File: src/rtl/cop_pkg.sv
// Shared constants and types for the SMIPS coprocessor stats unit.
package cop_pkg;

   localparam int unsigned DEF_DATA_W     = 32;
   localparam int unsigned DEF_IDX_W      = 5;
   localparam int unsigned DEF_STATS_IDX  = 10;
   localparam int unsigned DEF_CYC_IDX    = 12;
   localparam int unsigned DEF_INST_IDX   = 13;
   localparam int unsigned DEF_FINISH_IDX = 21;
   localparam int unsigned PASS_CODE      = 1;

   typedef struct packed {
      logic [DEF_IDX_W-1:0]  idx;
      logic [DEF_DATA_W-1:0] data;
   } cop_wr_req_t;

endpackage

File: src/rtl/cop_stats_unit_if.sv
// mtc0 write / mfc0 read port bundle between the execute stage and the coprocessor.
interface cop_stats_unit_if #(
   parameter int unsigned DATA_W = 32,
   parameter int unsigned IDX_W  = 5
) ();

   logic              write_en;
   logic [IDX_W-1:0]  write_idx;
   logic [DATA_W-1:0] write_data;
   logic              read_en;
   logic [IDX_W-1:0]  read_idx;
   logic [DATA_W-1:0] read_data;
   logic              read_valid;

   modport master (
      output write_en, write_idx, write_data, read_en, read_idx,
      input  read_data, read_valid
   );

   modport slave (
      input  write_en, write_idx, write_data, read_en, read_idx,
      output read_data, read_valid
   );

endinterface

File: src/rtl/cop_counter.sv
// Enabled wrapping up-counter with asynchronous active-low reset.
module cop_counter #(
   parameter int unsigned W = 32
) (
   input  logic         CLK,
   input  logic         RST_N,
   input  logic         en,
   output logic [W-1:0] count
);

   always_ff @(posedge CLK or negedge RST_N) begin
      if (!RST_N)  count <= '0;
      else if (en) count <= count + W'(1);
   end

endmodule

File: src/rtl/cop_stats_unit.sv
// Coprocessor register unit: stats enable, cycle/instret counters, sticky finish, registered mfc0 read.
// Optional macro COP_SIM_FINISH_EN adds a simulation-only pass/fail report and $finish.
module cop_stats_unit
   import cop_pkg::*;
#(
   parameter int unsigned DATA_W     = DEF_DATA_W,
   parameter int unsigned IDX_W      = DEF_IDX_W,
   parameter int unsigned STATS_IDX  = DEF_STATS_IDX,
   parameter int unsigned CYC_IDX    = DEF_CYC_IDX,
   parameter int unsigned INST_IDX   = DEF_INST_IDX,
   parameter int unsigned FINISH_IDX = DEF_FINISH_IDX
) (
   input  logic              CLK,
   input  logic              RST_N,
   cop_stats_unit_if.slave   bus,
   input  logic              inst_retire,
   output logic              stats_on,
   output logic              finish_valid,
   output logic [DATA_W-1:0] finish_code,
   output logic              passed
);

   localparam logic [IDX_W-1:0] STATS_I  = IDX_W'(STATS_IDX);
   localparam logic [IDX_W-1:0] CYC_I    = IDX_W'(CYC_IDX);
   localparam logic [IDX_W-1:0] INST_I   = IDX_W'(INST_IDX);
   localparam logic [IDX_W-1:0] FINISH_I = IDX_W'(FINISH_IDX);

   logic [DATA_W-1:0] cyc_count;
   logic [DATA_W-1:0] inst_count;
   logic [DATA_W-1:0] rd_mux;

   // Both counters see the pre-write stats_on, so an enable write only affects later cycles.
   cop_counter #(.W(DATA_W)) u_cyc (
      .CLK   (CLK),
      .RST_N (RST_N),
      .en    (stats_on),
      .count (cyc_count)
   );

   cop_counter #(.W(DATA_W)) u_inst (
      .CLK   (CLK),
      .RST_N (RST_N),
      .en    (stats_on && inst_retire),
      .count (inst_count)
   );

   always_ff @(posedge CLK or negedge RST_N) begin
      if (!RST_N) begin
         stats_on     <= 1'b0;
         finish_valid <= 1'b0;
         finish_code  <= '0;
      end else if (bus.write_en) begin
         if (bus.write_idx == STATS_I)
            stats_on <= bus.write_data[0];
         if (bus.write_idx == FINISH_I && !finish_valid) begin
            finish_valid <= 1'b1;
            finish_code  <= bus.write_data;
         end
      end
   end

   assign passed = finish_valid && (finish_code == DATA_W'(PASS_CODE));

   always_comb begin
      rd_mux = '0;
      unique case (bus.read_idx)
         STATS_I:  rd_mux = {{(DATA_W-1){1'b0}}, stats_on};
         CYC_I:    rd_mux = cyc_count;
         INST_I:   rd_mux = inst_count;
         FINISH_I: rd_mux = finish_code;
         default:  rd_mux = '0;
      endcase
   end

   // Read samples pre-update state, so a same-cycle write to the same index returns the old value.
   always_ff @(posedge CLK or negedge RST_N) begin
      if (!RST_N) begin
         bus.read_valid <= 1'b0;
         bus.read_data  <= '0;
      end else begin
         bus.read_valid <= bus.read_en;
         if (bus.read_en)
            bus.read_data <= rd_mux;
      end
   end

`ifdef COP_SIM_FINISH_EN
   logic sim_reported;

   always @(negedge CLK or negedge RST_N) begin
      if (!RST_N) begin
         sim_reported <= 1'b0;
      end else if (finish_valid && !sim_reported) begin
         sim_reported <= 1'b1;
         if (passed) $display("Passed");
         else        $display("Failed");
         case (finish_code[1:0])
            2'd0:    $finish(0);
            2'd1:    $finish(1);
            default: $finish(2);
         endcase
      end
   end
`endif

endmodule
File: src/flat_wrapper.sv
// flat-port wrapper written by rule: the top's interface ports become plain ports
module cop_stats_unit_flat import cop_pkg::*;
#(
   parameter int unsigned DATA_W     = DEF_DATA_W,
   parameter int unsigned IDX_W      = DEF_IDX_W,
   parameter int unsigned STATS_IDX  = DEF_STATS_IDX,
   parameter int unsigned CYC_IDX    = DEF_CYC_IDX,
   parameter int unsigned INST_IDX   = DEF_INST_IDX,
   parameter int unsigned FINISH_IDX = DEF_FINISH_IDX
)
  (CLK, RST_N, inst_retire, stats_on, finish_valid, finish_code, passed, bus_write_en, bus_write_idx, bus_write_data, bus_read_en, bus_read_idx, bus_read_data, bus_read_valid);
  cop_stats_unit_if #(.DATA_W(DATA_W), .IDX_W(IDX_W)) bus_i ();
  input  logic CLK;
  input  logic RST_N;
  input  logic inst_retire;
  output logic stats_on;
  output logic finish_valid;
  output logic [DATA_W-1:0] finish_code;
  output logic passed;
  input wire logic [$bits(bus_i.write_en)-1:0] bus_write_en;
  input wire logic [$bits(bus_i.write_idx)-1:0] bus_write_idx;
  input wire logic [$bits(bus_i.write_data)-1:0] bus_write_data;
  input wire logic [$bits(bus_i.read_en)-1:0] bus_read_en;
  input wire logic [$bits(bus_i.read_idx)-1:0] bus_read_idx;
  output wire logic [$bits(bus_i.read_data)-1:0] bus_read_data;
  output wire logic [$bits(bus_i.read_valid)-1:0] bus_read_valid;
  assign bus_i.write_en = bus_write_en;
  assign bus_i.write_idx = bus_write_idx;
  assign bus_i.write_data = bus_write_data;
  assign bus_i.read_en = bus_read_en;
  assign bus_i.read_idx = bus_read_idx;
  assign bus_read_data = bus_i.read_data;
  assign bus_read_valid = bus_i.read_valid;
  cop_stats_unit #(.DATA_W(DATA_W), .IDX_W(IDX_W), .STATS_IDX(STATS_IDX), .CYC_IDX(CYC_IDX), .INST_IDX(INST_IDX), .FINISH_IDX(FINISH_IDX)) u_core (.CLK(CLK), .RST_N(RST_N), .bus(bus_i), .inst_retire(inst_retire), .stats_on(stats_on), .finish_valid(finish_valid), .finish_code(finish_code), .passed(passed));
endmodule
File: config.mk
export PLATFORM = ihp-sg13g2
export DESIGN_NAME = cop_stats_unit_flat
export DESIGN_NICKNAME = d
export VERILOG_FILES = /design/src/rtl/cop_pkg.sv /design/src/rtl/cop_stats_unit_if.sv /design/src/rtl/cop_counter.sv /design/src/rtl/cop_stats_unit.sv /design/src/flat_wrapper.sv
export SDC_FILE = /design/constraint.sdc
export NUM_CORES = 1
export LEC_CHECK = 0
export BUFFER_PORTS_ARGS = -buffer_cell sg13g2_buf_1
export CAP_MARGIN = 0
export CORE_MARGIN = 20
export CORE_UTILIZATION = 50
export CTS_CLUSTER_SIZE = 8
export DETAILED_ROUTE_END_ITERATION = 16
export GPL_TIMING_DRIVEN = 0
export PLACE_DENSITY_LB_ADDON = 0.15
export SLEW_MARGIN = 25
export SYNTH_ARGS = -nofsm -noshare
export SYNTH_HDL_FRONTEND = slang
export SYNTH_SLANG_ARGS = --single-unit
export TNS_END_PERCENT = 100
File: constraint.sdc
create_clock -name CLK -period 2.4 [get_ports CLK]
set_input_delay 0.36 -clock CLK [delete_from_list [all_inputs] [get_ports CLK]]
set_output_delay 0.36 -clock CLK [all_outputs]
set_load 0.1 [all_outputs]
## After elaboration in Yosys (flattened, before gate mapping)

Cells that the tools add are included.
Widths: inputs -> output; s select.

| cells by class | value |
|---|---|
| $add $sub $neg | 2 |
| equal/unequal tests | 7 |
| multiplexer cells | 1 |
| reductions and logical operators | 6 |

Operator list:

| kind | count |
|---|---|
| $pmux 32 s4 | 1 |
| $add 32x1->32 const B | 2 |
| $eq 32x1->1 const B | 1 |
| $eq 5x4->1 const B | 4 |
| $eq 5x5->1 const B | 2 |
| $reduce_and 2->1 | 2 |
| $logic_and 1x1->1 | 3 |
| $logic_not 1->1 | 1 |

| word-level totals | value |
|---|---|
| register bits | 131 |
| input bits | 47 |
| output and inout bits | 68 |
| logic and storage cells | 23 |

## Logic depth before layout (Yosys ltp)

Gate-level depths: netlist of the first run.

| depth | value |
|---|---|
| depth in word-level cells | 3 |
| gate-level depth with buffers | 8 |
| depth with buffers taken out | 5 |

## Hierarchy

A second synthesis of the first run with hierarchy kept.

| second synthesis, totals | value |
|---|---|
| cells, all modules | 487 |
| area total of the unflattened synthesis | 10653.6 um^2 |

By module, submodules not included:

| module | times used | cells each | area each (um^2) | sequential area each (um^2) |
|---|---|---|---|---|
| cop_stats_unit | 1 | 251 | 5482.5 | 3282.2 |
| cop_counter | 2 | 118 | 2585.5 | 1567.6 |

## Worst setup path before layout of the first run

No wires, ideal clock.

| timing path | value |
|---|---|
| path type | reg2out |
| from | register u_core.finish_valid |
| to | output port passed |
| arrival time | 2.081 ns |
| data required time | 2.040 ns |
| slack | -0.041 ns |
| cell stages (with the launch flop) | 5 |
| path buffers | 0 |
| path through | dfrbpq_1 > nand2_1 > nor3_1 > nand4_1 > nor4_1 |

| on the way | value |
|---|---|
| longest elaborated chain between the ends | 1 |

Ends and longest elaborated chain:

| element | line | RTL |
|---|---|---|
| start: declaration | cop_stats_unit.sv:18 | `output logic finish_valid,` |
| start signal: assignment | cop_stats_unit.sv:50 | `finish_valid <= 1'b0;` |
| start signal: assignment | cop_stats_unit.sv:56 | `finish_valid <= 1'b1;` |
| $logic_and 1x1->1 | cop_stats_unit.sv:62 | `assign passed = finish_valid && (finish_code == DATA_W'(PASS_CODE));` |
| end: declaration | flat_wrapper.sv:19 | `output logic passed;` |

Every way passes these cells.

## Worst setup path in the final report of the first run

| timing path | value |
|---|---|
| from | register u_core.finish_code[23] |
| to | output port passed |

| on the way | value |
|---|---|
| longest elaborated chain between the ends | 2 |

Ends and longest elaborated chain:

| element | line | RTL |
|---|---|---|
| start: declaration | cop_stats_unit.sv:19 | `output logic [DATA_W-1:0] finish_code,` |
| start signal: assignment | cop_stats_unit.sv:57 | `finish_code <= bus.write_data;` |
| $eq 32x1->1 | cop_stats_unit.sv:62 |  |
| $logic_and 1x1->1 | cop_stats_unit.sv:62 |  |

Every way passes these cells.

==> results of run 1 <==
[layout make-up]
cell class	instances	area [µm²]	share of cell area, %
Buffer	31	272	2.01
Clock buffer	49	1500	11.1
Clock inverter	3	16.3	0.121
Sequential cell	131	6420	47.5
Inverter	3	16.3	0.121
Timing Repair Buffer	155	1120	8.32
Multi-Input combinational cell	348	4160	30.8
[worst max path at each step]
stage,depth (start not counted),endpoint,start,slack [ns]
finish,4,passed,u_core.finish_code[23]$_DFFE_PN0P_,0.34
global route,4,passed,u_core.finish_code[23]$_DFFE_PN0P_,0.21
CTS,4,passed,u_core.finish_code[23]$_DFFE_PN0P_,0.29
detailed placement,8,u_core.bus.read_data[20]$_DFFE_PN0P_,bus_read_idx[0],0.44
global placement,1,u_core.finish_code[9]$_DFFE_PN0P_,RST_N,-1.24
floorplan,4,passed,u_core.finish_valid$_DFFE_PN0P_,0.51
[metrics by stage]
| step | TNS, ns | std cells | total power, mW | hold slack, ns | utilization (%) |
|---|---|---|---|---|---|
| floorplan | 0 | 513 | 4.12 | 0.256 | - |
| global placement | -157.10 | 626 | 4.36 | 0.272 | 55.4 |
| detailed placement | 0 | 668 | 4.37 | 0.270 | 56.8 |
| CTS | 0 | 720 | 7.13 | 0.0706 | 64.1 |
| global route | 0 | 720 | 7.30 | 0.0687 | 64.1 |
| finish | 0 | 720 | 7.11 | 0.0925 | 64.1 |
[critical path, cell delays in order (launching register included)]
cell,delay (ns)
dfrbpq_1,0.23
nor4_1,0.35
nand4_1,0.23
nor4_2,0.15
buf_1,0.37
[per-layer routing]
| metal | global-route usage (%) | share of wire [%] | wire length (µm) | vias up |
|---|---|---|---|---|
| Metal2 | 23.3 | 55 | 12900 | 2138 |
| Metal5 | 0 | 0 | 0 | - |
| Metal3 | 13.5 | 43 | 10100 | 67 |
| Metal1 | - | - | - | 2348 |
| Metal4 | 0 | 1.5 | 355 | 0 |
[registers in the layout (all words and copies together) (netlist names)]
signal / count
u_core.bus.read_data: 32
u_core.u_cyc.count: 32
u_core.finish_code: 32
u_core.bus.read_valid: 1
u_core.stats_on: 1
u_core.finish_valid: 1
u_core.u_inst.count: 32
[logic make-up (layout without fill, tap and decap cells)]
kind of cell | after synthesis | count (layout) | share of synthesized area, %
AO/OA/AOI/OAI | 66 | 66 | 6.07
flip-flops | 131 | 131 | 59.1
buffers and inverters | 34 | 241 | 2.66
AND/OR/NAND/NOR | 155 | 155 | 13.1
XOR/XNOR | 64 | 64 | 8.56
multiplexers | 63 | 63 | 10.5
[power by group through the flow]
stage                     sequential (mW)  clock (mW)  combinational (mW)
final                                3.38        2.77               0.960
after global routing                 3.40        2.89                1.00
after CTS                            3.38        2.78               0.968
after detailed placement             3.40           0               0.964
after global placement               3.42           0               0.939
after floorplan                      3.89           0               0.224
[cells in the final DEF, fill, tap and decap left out, types with 11 or more instances in the layout]
cell type / count
nor4_1: 11
a21oi_1: 32
nand3_1: 18
dfrbpq_1: 131
buf_1: 179
nand4_1: 17
xor2_1: 16
mux2_1: 63
buf_8: 35
xnor2_1: 48
nand2_1: 31
nor2_1: 41
a22oi_1: 31
buf_16: 16
==> metrics.csv, run 1 <==
stage;metric;value;unit
synth;synth_flop_cell;dfrbpq_1;
finish;post_route_cells_drive_above_1_share;8.19;%
global_routing;grt-ovfl-total;0;
floorplan;floorplan.tapcells;0;
timing;worst-slew-pin-transition;0.456;ns
power;p_per_area;526;nW/µm²
synth;syn_nets;560;
power;power.leakage;578;nW
detailed_routing;vias;4553;
power;internal_power;5.44;mW
timing;timing.clock.skew;0.00686;ns
hold_path;worst_hold_path.num_cells;1;
synth;synth_most_common_cell;dfrbpq_1;
synth;synth_cell_types;29;
timing;slew_headroom;81.8;%
place;buffer_ports.inserted;113;
synth;netlist_instances;513;
timing;min_period;2.06;ns
finish;n_antenna_cell;0;
floorplan;initial_core_util;51.5;%
critical_path;crit_path_start_kind;register;
synth;synthDominantAreaCellType;dfrbpq_1;
synth;synth_commonest_cells;dfrbpq_1, mux2_1, xnor2_1;
place;dp_slack;0.438;ns
timing;grt_setup_unrepaired;false;
timing;finalMaxSlewViolations;0;
detailed_routing;drt-pass1-iter-count;4;
synth;syn_std_cell_area;10900;µm²
clock_tree;cts_repair_resize_count;0;
critical_path;arrival;1.70;ns
clock_tree;cts_sinks;131;
finish;postLayoutCellArea;13500;µm²
synth;yosys_warnings;1;
global_routing;number_of_global_route_vias_before_repair;4809;
clock_tree;clock_tree_from_tritoncts;done;
floorplan;num_rows;38;
detailed_routing;routed_wirelength;23.4;mm
hold_path;type_of_the_most_critical_hold_path;in2reg;
clock_tree;max-clock-path-buffers;3;
timing;finalHoldViolCount;0;
timing;report.final.setup_viol;0;
global_routing;grt_antenna_before_repair;0;
critical_path;crit-reg2reg-capture;u_core.u_inst.count[21]$_DFFE_PN0P_;
timing;worst_slack;0.342;ns
global_routing;wire_length_of_the_first_global_routing_pass;35.4;mm
critical_path;timing.critical_path.fanout_max;4;
outcome;failing_checks;max-fanout violations;
floorplan;die_y;187;µm
power;worst_ir_drop_vdd;6.18;mV
global_routing;maximum_number_of_pins_on_one_net_before_global_route_repair;17;
outcome;outcome;complete, but fails checks;
synth;synth-seq-cells;131;
synth;synth-seq-area-share;59.1;%
place;dp.final_hpwl;18.2;mm
hold_path;worst_hold_startpoint;bus_read_en;
clock_tree;worst_skew_pair.late_latency;0.37;ns
clock_tree;htree_num_levels;5;
detailed_routing;route.detailed.wl_per_inst;32.4;µm
clock_tree;cts.hold.buffers_added;0;
hold_path;hold_end;u_core.bus.read_valid$_DFF_PN0_;
power;seqPwrFrac;47.5;%
detailed_routing;final_antenna_net_count;0;
place;gpl.final_weighted_congestion;0.562;
clock_tree;postCtsSetupBuffers;0;
power;sw_frac_of_total;23.5;%
clock_tree;cts-root-buf;buf_8;
finish;fillCellCount;983;
clock_tree;worst_setup_hold_path_clk_slew;0.03;ns
timing;drv_fanout;1;
critical_path;crit_required;2.04;ns
critical_path;path_class;reg2out;
floorplan;chipWidth;187;µm
floorplan;design.portCount;115;
clock_tree;cts_inserted_buffers;49;
power;p_sw;1.67;mW
critical_path;crit_path_end_kind;output port;
floorplan;placeableCoreArea;21100;µm²
detailed_routing;detail_route.iter0.violations;187;
power;p_comb_share;13.5;%
run;cap_viol_max_count;0;
power;pwr-share-clk;39.0;%
timing;post-route-period-util;85.7;%
finish;area_growth;24.5;%
floorplan;die_area;35100;µm²
place;detailed_place.area;12000;µm²
critical_path;r2r_cells;9;
detailed_routing;drt_drc_violations_left;0;
critical_path;timing.reg2reg.setup_slack;0.60;ns
finish;num-nets-final;766;
timing;max_clock_freq;486;MHz
synth;postSynthAreaPerCell;21.2;µm²
critical_path;rr_startpoint;u_core.stats_on$_DFFE_PN0P_;
synth;synth.area.top_cells;dfrbpq_1, mux2_1, xnor2_1, a22oi_1, nor2_1;
synth;yosys.area.top_type_share;59.1;%
detailed_routing;vias_per_cell;6.32;
global_routing;global_route.usage.total;8.92;%
Power figures use the tool's default switching activity.
==> run 2, diff against run 1 <==
Settings changed: RECOVER_POWER from default to 100.
==> run 2 against run 1 <==
Compared with the run above: the flow still finishes with violations (max-fanout violations); flip-flop and latch count unchanged; first-iteration DRC count up 1.6%; sequential share of layout area up 0.14 points; critical path type unchanged; largest cell class unchanged.
==> metrics.csv, run 2 (same netlist as run 1, synthesis figures left out) <==
stage;metric;value;unit;change
critical_path;crit_path_end_kind;output port;;unchanged
critical_path;timing.critical_path.fanout_max;4;;unchanged
timing;worst-slew-pin-transition;0.461;ns;was 0.456 ns
timing;grt_setup_unrepaired;false;;unchanged
timing;post-route-period-util;88.0;%;was 85.7%
timing;whs;0.0922;ns;was 0.0925 ns
place;dp.final_hpwl;18.2;mm;unchanged
clock_tree;worst_setup_hold_path_clk_slew;0.03;ns;about the same
finish;layout_common_cells;buf_1, dfrbpq_1, mux2_1;;unchanged
power;worst_ir_drop_vdd;6.20;mV;was 6.18 mV
clock_tree;postCtsSetupBuffers;0;;unchanged
critical_path;path_class;reg2out;;unchanged
clock_tree;cts_sinks;131;;unchanged
global_routing;global_route.usage.total;8.92;%;unchanged
floorplan;die_area;35100;µm²;unchanged
floorplan;placeableCoreArea;21100;µm²;unchanged
outcome;failing_checks;max-fanout violations;;unchanged
power;sw_frac_of_total;23.4;%;was 23.5%
floorplan;die_y;187;µm;unchanged
power;total_power;7.10;mW;was 7.11 mW
clock_tree;cts.hold.buffers_added;0;;unchanged
power;power.leakage;578;nW;about the same
finish;mostFrequentLayoutCell;buf_1;;unchanged
detailed_routing;detail_route.iter0.violations;190;;was 187
timing;max_clock_freq;474;MHz;was 486 MHz
floorplan;num_rows;38;;unchanged
finish;final_cells;720;;unchanged
clock_tree;cts_inserted_buffers;49;;unchanged
timing;slew_headroom;81.6;%;was 81.8%
timing;finalMaxSlewViolations;0;;unchanged
detailed_routing;vias;4549;;was 4553
clock_tree;cts-root-buf;buf_8;;unchanged
detailed_routing;vias_per_cell;6.32;;about the same
place;dp_cells;668;;unchanged
power;pwr-share-clk;39.0;%;about the same
power;p_comb_share;13.4;%;was 13.5%
timing;report.final.setup_viol;0;;unchanged
floorplan;initial_core_util;51.5;%;unchanged
clock_tree;cts_repair_resize_count;0;;unchanged
detailed_routing;routed_wirelength;23.4;mm;about the same
detailed_routing;drt-pass1-iter-count;4;;unchanged
clock_tree;clock_tree_from_tritoncts;done;;unchanged
detailed_routing;drt_drc_violations_left;0;;unchanged
timing;min_period;2.11;ns;was 2.06 ns
outcome;outcome;complete, but fails checks;;unchanged
clock_tree;max-clock-path-buffers;3;;unchanged
global_routing;wire_length_of_the_first_global_routing_pass;35.4;mm;unchanged
power;seqPwrFrac;47.6;%;was 47.5%
global_routing;grt-ovfl-total;0;;unchanged
place;gpl.final_weighted_congestion;0.562;;unchanged
finish;n_antenna_cell;0;;unchanged
critical_path;arrival;1.75;ns;was 1.70 ns
clock_tree;worst_skew_pair.late_latency;0.37;ns;about the same
floorplan;floorplan.tapcells;0;;unchanged
timing;tns;0;ns;unchanged
detailed_routing;route.detailed.wl_per_inst;32.4;µm;about the same
floorplan;chipWidth;187;µm;unchanged
critical_path;crit_required;2.04;ns;about the same
hold_path;type_of_the_most_critical_hold_path;in2reg;;unchanged
global_routing;number_of_global_route_vias_before_repair;4809;;unchanged
finish;area_growth;24.1;%;was 24.5%
finish;num-nets-final;766;;unchanged
power;internal_power;5.43;mW;was 5.44 mW
finish;finalCoreUtilization;63.9;%;was 64.1%
global_routing;grt_antenna_before_repair;0;;unchanged
timing;timing.clock.skew;0.00579;ns;was 0.00686 ns
clock_tree;htree_num_levels;5;;unchanged
floorplan;design.portCount;115;;unchanged
power;p_sw;1.66;mW;was 1.67 mW
power;p_per_area;527;nW/µm²;was 526 nW/µm²
detailed_routing;final_antenna_net_count;0;;unchanged
timing;drv_fanout;1;;unchanged
finish;post_route_cells_drive_above_1_share;7.36;%;was 8.19%
place;buffer_ports.inserted;113;;unchanged
global_routing;maximum_number_of_pins_on_one_net_before_global_route_repair;17;;unchanged
timing;finalHoldViolCount;0;;unchanged
run;cap_viol_max_count;0;;unchanged
critical_path;crit_path_start_kind;register;;unchanged
-- run 2: critical path: stages, from the launching register on --
cell and delay, ns:
dfrbpq_1 0.23, nor4_1 0.37, nand4_1 0.22, nor4_1 0.18
buf_1 0.38
-- run 2: routing by layer --
layer / wire length, µm / up-vias / GRT usage, % / share of wire (%)
Metal1: - / 2350 / - / -
Metal2: 12800 / 2123 / 23.3 / 55
Metal3: 10100 / 74 / 13.5 / 43
Metal4: 437 / 2 / 0 / 1.9
Metal5: 2 / - / 0 / 0.0086
-- run 2: area by class of cell --
type / instances / area, µm²
clock buffers: 49 / 1500
repair buffers: 155 / 1120
fillers: 991 / 7620
multi-input cells: 348 / 4150
clock inverters: 3 / 16.3
flip-flops and latches: 131 / 6420
plain buffers: 31 / 243
inverters: 3 / 16.3
-- run 2: path summary, 6_finish.rpt --
path | end | slack (ns) | start | cells past startpoint
min | u_core.bus.read_valid$_DFF_PN0_ | 0.09 | bus_read_en | 1
min reg2reg | u_core.u_cyc.count[31]$_DFFE_PN0P_ | 0.27 | u_core.u_cyc.count[31]$_DFFE_PN0P_ | 1
min in group asynchronous | u_core.u_inst.count[17]$_DFFE_PN0P_ | 0.39 | RST_N | 2
max | passed | 0.29 | u_core.finish_code[23]$_DFFE_PN0P_ | 4
max in group asynchronous | u_core.finish_code[6]$_DFFE_PN0P_ | 1.26 | RST_N | 5
max reg2reg | u_core.u_inst.count[21]$_DFFE_PN0P_ | 0.45 | u_core.stats_on$_DFFE_PN0P_ | 9
-- run 2: power groups by stage --
stage               logic (mW)  registers [mW]  clock network, mW
finish                   0.955            3.38               2.77
global route             0.997            3.40               2.89
CTS                      0.968            3.38               2.78
detailed placement       0.964            3.40                  0
global placement         0.939            3.42                  0
floorplan                0.224            3.89                  0
-- run 2: metrics by stage --
step           setup WS, ns  instance area, µm²
6_report              0.288               13500
5_1_grt               0.202               13500
4_1_cts               0.294               13500
3_5_place_dp          0.438               12000
3_3_place_gp          -1.24               11700
2_1_floorplan         0.510               10900
==> run 3, diff against run 2 <==
Settings changed: MAX_ROUTING_LAYER from default to Metal4.
==> run 3 against run 2 <==
Compared with the run above: the flow still finishes with violations (max-fanout violations); non-clock buffer count unchanged; core utilization did not move; register-to-register slack about the same; combinational power about the same; sequential power hardly changed; global-route usage grew 3.5 points; largest power group unchanged; clock power hardly changed; first-iteration DRC count rose by 6.8%; via count up 0.44%; wire length rose by 0.15%; fmax fell by 0.79%; sequential share of layout area unchanged.
==> metrics.csv, run 3 (same netlist as run 1, synthesis figures left out) <==
stage;metric;value;unit;change
outcome;outcome;complete, but fails checks;;unchanged
outcome;failing_checks;max-fanout violations;;unchanged
clock_tree;worst_setup_hold_path_clk_slew;0.02;ns;was 0.03 ns
critical_path;crit_path_start_kind;register;;unchanged
power;p_per_area;527;nW/µm²;about the same
place;gpl.final_weighted_congestion;0.702;;was 0.562
detailed_routing;drt_drc_violations_left;0;;unchanged
timing;max_clock_freq;470;MHz;was 474 MHz
global_routing;maximum_number_of_pins_on_one_net_before_global_route_repair;17;;unchanged
global_routing;global_route.usage.total;12.4;%;was 8.92%
critical_path;crit_path_end_kind;output port;;unchanged
clock_tree;clock_tree_from_tritoncts;done;;unchanged
detailed_routing;drt-pass1-iter-count;4;;unchanged
power;total_power;7.10;mW;about the same
critical_path;crit_required;2.04;ns;about the same
finish;area_growth;24.1;%;unchanged
timing;worst-slew-pin-transition;0.455;ns;was 0.461 ns
timing;timing.clock.skew;0.00558;ns;was 0.00579 ns
power;p_comb_share;13.4;%;about the same
floorplan;die_y;187;µm;unchanged
clock_tree;cts_inserted_buffers;49;;unchanged
detailed_routing;vias;4569;;was 4549
timing;finalHoldViolCount;0;;unchanged
detailed_routing;route.detailed.wl_per_inst;32.5;µm;was 32.4 µm
global_routing;wire_length_of_the_first_global_routing_pass;35.5;mm;was 35.4 mm
timing;min_period;2.13;ns;was 2.11 ns
place;buffer_ports.inserted;113;;unchanged
global_routing;grt_antenna_before_repair;0;;unchanged
finish;postLayoutCellArea;13500;µm²;unchanged
detailed_routing;final_antenna_net_count;0;;unchanged
clock_tree;cts_repair_resize_count;0;;unchanged
timing;post-route-period-util;88.7;%;was 88.0%
place;detailed_place.area;12000;µm²;unchanged
power;power.leakage;578;nW;unchanged
timing;report.final.setup_viol;0;;unchanged
detailed_routing;metal3_length;10.0;mm;was 10.1 mm
clock_tree;cts.hold.buffers_added;0;;unchanged
detailed_routing;detail_route.iter0.violations;203;;was 190
floorplan;initial_core_util;51.5;%;unchanged
critical_path;arrival;1.77;ns;was 1.75 ns
detailed_routing;top_layer_used;Metal4;;was Metal5
floorplan;num_rows;38;;unchanged
floorplan;die_area;35100;µm²;unchanged
timing;drv_fanout;1;;unchanged
detailed_routing;metal2Wirelength;12.9;mm;was 12.8 mm
power;pwr-share-clk;39.0;%;about the same
power;internal_power;5.43;mW;about the same
detailed_routing;wl_metal4;406;µm;was 437 µm
timing;slew_headroom;81.9;%;was 81.6%
timing;worst_slack;0.272;ns;was 0.288 ns
floorplan;chipWidth;187;µm;unchanged
hold_path;type_of_the_most_critical_hold_path;in2reg;;unchanged
timing;grt_setup_unrepaired;false;;unchanged
global_routing;number_of_global_route_vias_before_repair;4843;;was 4809
finish;layout_common_cells;buf_1, dfrbpq_1, mux2_1;;unchanged
place;dp_slack;0.438;ns;unchanged
finish;post_route_cells_drive_above_1_share;7.36;%;unchanged
place;dp.final_hpwl;18.2;mm;unchanged
place;dp_cells;668;;unchanged
clock_tree;cts_sinks;131;;unchanged
floorplan;design.portCount;115;;unchanged
detailed_routing;vias_per_cell;6.35;;was 6.32
global_routing;grt-ovfl-total;0;;unchanged
finish;n_antenna_cell;0;;unchanged
run;cap_viol_max_count;0;;unchanged
clock_tree;worst_skew_pair.late_latency;0.36;ns;was 0.37 ns
finish;final_cells;720;;unchanged
finish;num-nets-final;766;;unchanged
power;sw_frac_of_total;23.5;%;was 23.4%
critical_path;timing.critical_path.fanout_max;4;;unchanged
floorplan;placeableCoreArea;21100;µm²;unchanged
timing;finalMaxSlewViolations;0;;unchanged
clock_tree;postCtsSetupBuffers;0;;unchanged
finish;mostFrequentLayoutCell;buf_1;;unchanged
critical_path;path_class;reg2out;;unchanged
clock_tree;cts-root-buf;buf_8;;unchanged
timing;tns;0;ns;unchanged
finish;fillCellCount;991;;unchanged
detailed_routing;routed_wirelength;23.4;mm;about the same
clock_tree;max-clock-path-buffers;3;;unchanged
power;p_sw;1.67;mW;was 1.66 mW
power;worst_ir_drop_vdd;6.20;mV;about the same
power;seqPwrFrac;47.6;%;about the same
clock_tree;htree_num_levels;5;;unchanged
floorplan;floorplan.tapcells;0;;unchanged
## run 3: cell counts in the layout (fill, tap and decap cells not counted)
Identical to the previous run, type by type.
## run 3: critical path: stages (launching register included)
cell      delay (ns)
dfrbpq_1        0.23
nor4_1          0.38
nand4_1         0.23
nor4_1          0.18
buf_1           0.38
## run 3: cell type report
type / instances / area [µm²] / share of cell area, %
sequential: 131 / 6420 / 47.6
multi-input combinational: 348 / 4150 / 30.8
clock buffer: 49 / 1500 / 11.2
timing repair buffer: 155 / 1120 / 8.35
buffer: 31 / 243 / 1.80
clock inverter: 3 / 16.3 / 0.121
inverter: 3 / 16.3 / 0.121
## run 3: stage by stage
| step | util [%] | hold slack (ns) |
|---|---|---|
| 5_1_grt | 63.9 | 0.0688 |
| 3_5_place_dp | 56.8 | 0.270 |
| 6_report | 63.9 | 0.0920 |
| 4_1_cts | 64.1 | 0.0706 |
| 2_1_floorplan | - | 0.256 |
| 3_3_place_gp | 55.4 | 0.272 |
## run 3: routing by layer
| metal | track usage (%) | vias to the layer above |
|---|---|---|
| Metal5 | - | - |
| Metal4 | 0 | 0 |
| Metal3 | 13.5 | 77 |
| Metal2 | 23.3 | 2144 |
| Metal1 | - | 2348 |
## run 3: power by group through the flow
stage          clock network [mW]  logic [mW]  registers, mW
6_report                     2.77       0.954           3.38
3_5_place_dp                    0       0.964           3.40
2_1_floorplan                   0       0.224           3.89
4_1_cts                      2.78       0.968           3.38
3_3_place_gp                    0       0.939           3.42
5_1_grt                      2.89       0.997           3.40
## run 3: path summary, 6_finish.rpt
| path | from | end | slack, ns | cells after the start |
|---|---|---|---|---|
| min reg2reg | u_core.u_cyc.count[31]$_DFFE_PN0P_ | u_core.u_cyc.count[31]$_DFFE_PN0P_ | 0.28 | 1 |
| min in group asynchronous | RST_N | u_core.u_inst.count[17]$_DFFE_PN0P_ | 0.40 | 2 |
| max reg2reg | u_core.stats_on$_DFFE_PN0P_ | u_core.u_inst.count[21]$_DFFE_PN0P_ | 0.44 | 9 |
| min | bus_read_en | u_core.bus.read_valid$_DFF_PN0_ | 0.09 | 1 |
| max in group asynchronous | RST_N | u_core.finish_code[6]$_DFFE_PN0P_ | 1.26 | 5 |
| max | u_core.finish_code[23]$_DFFE_PN0P_ | passed | 0.27 | 4 |
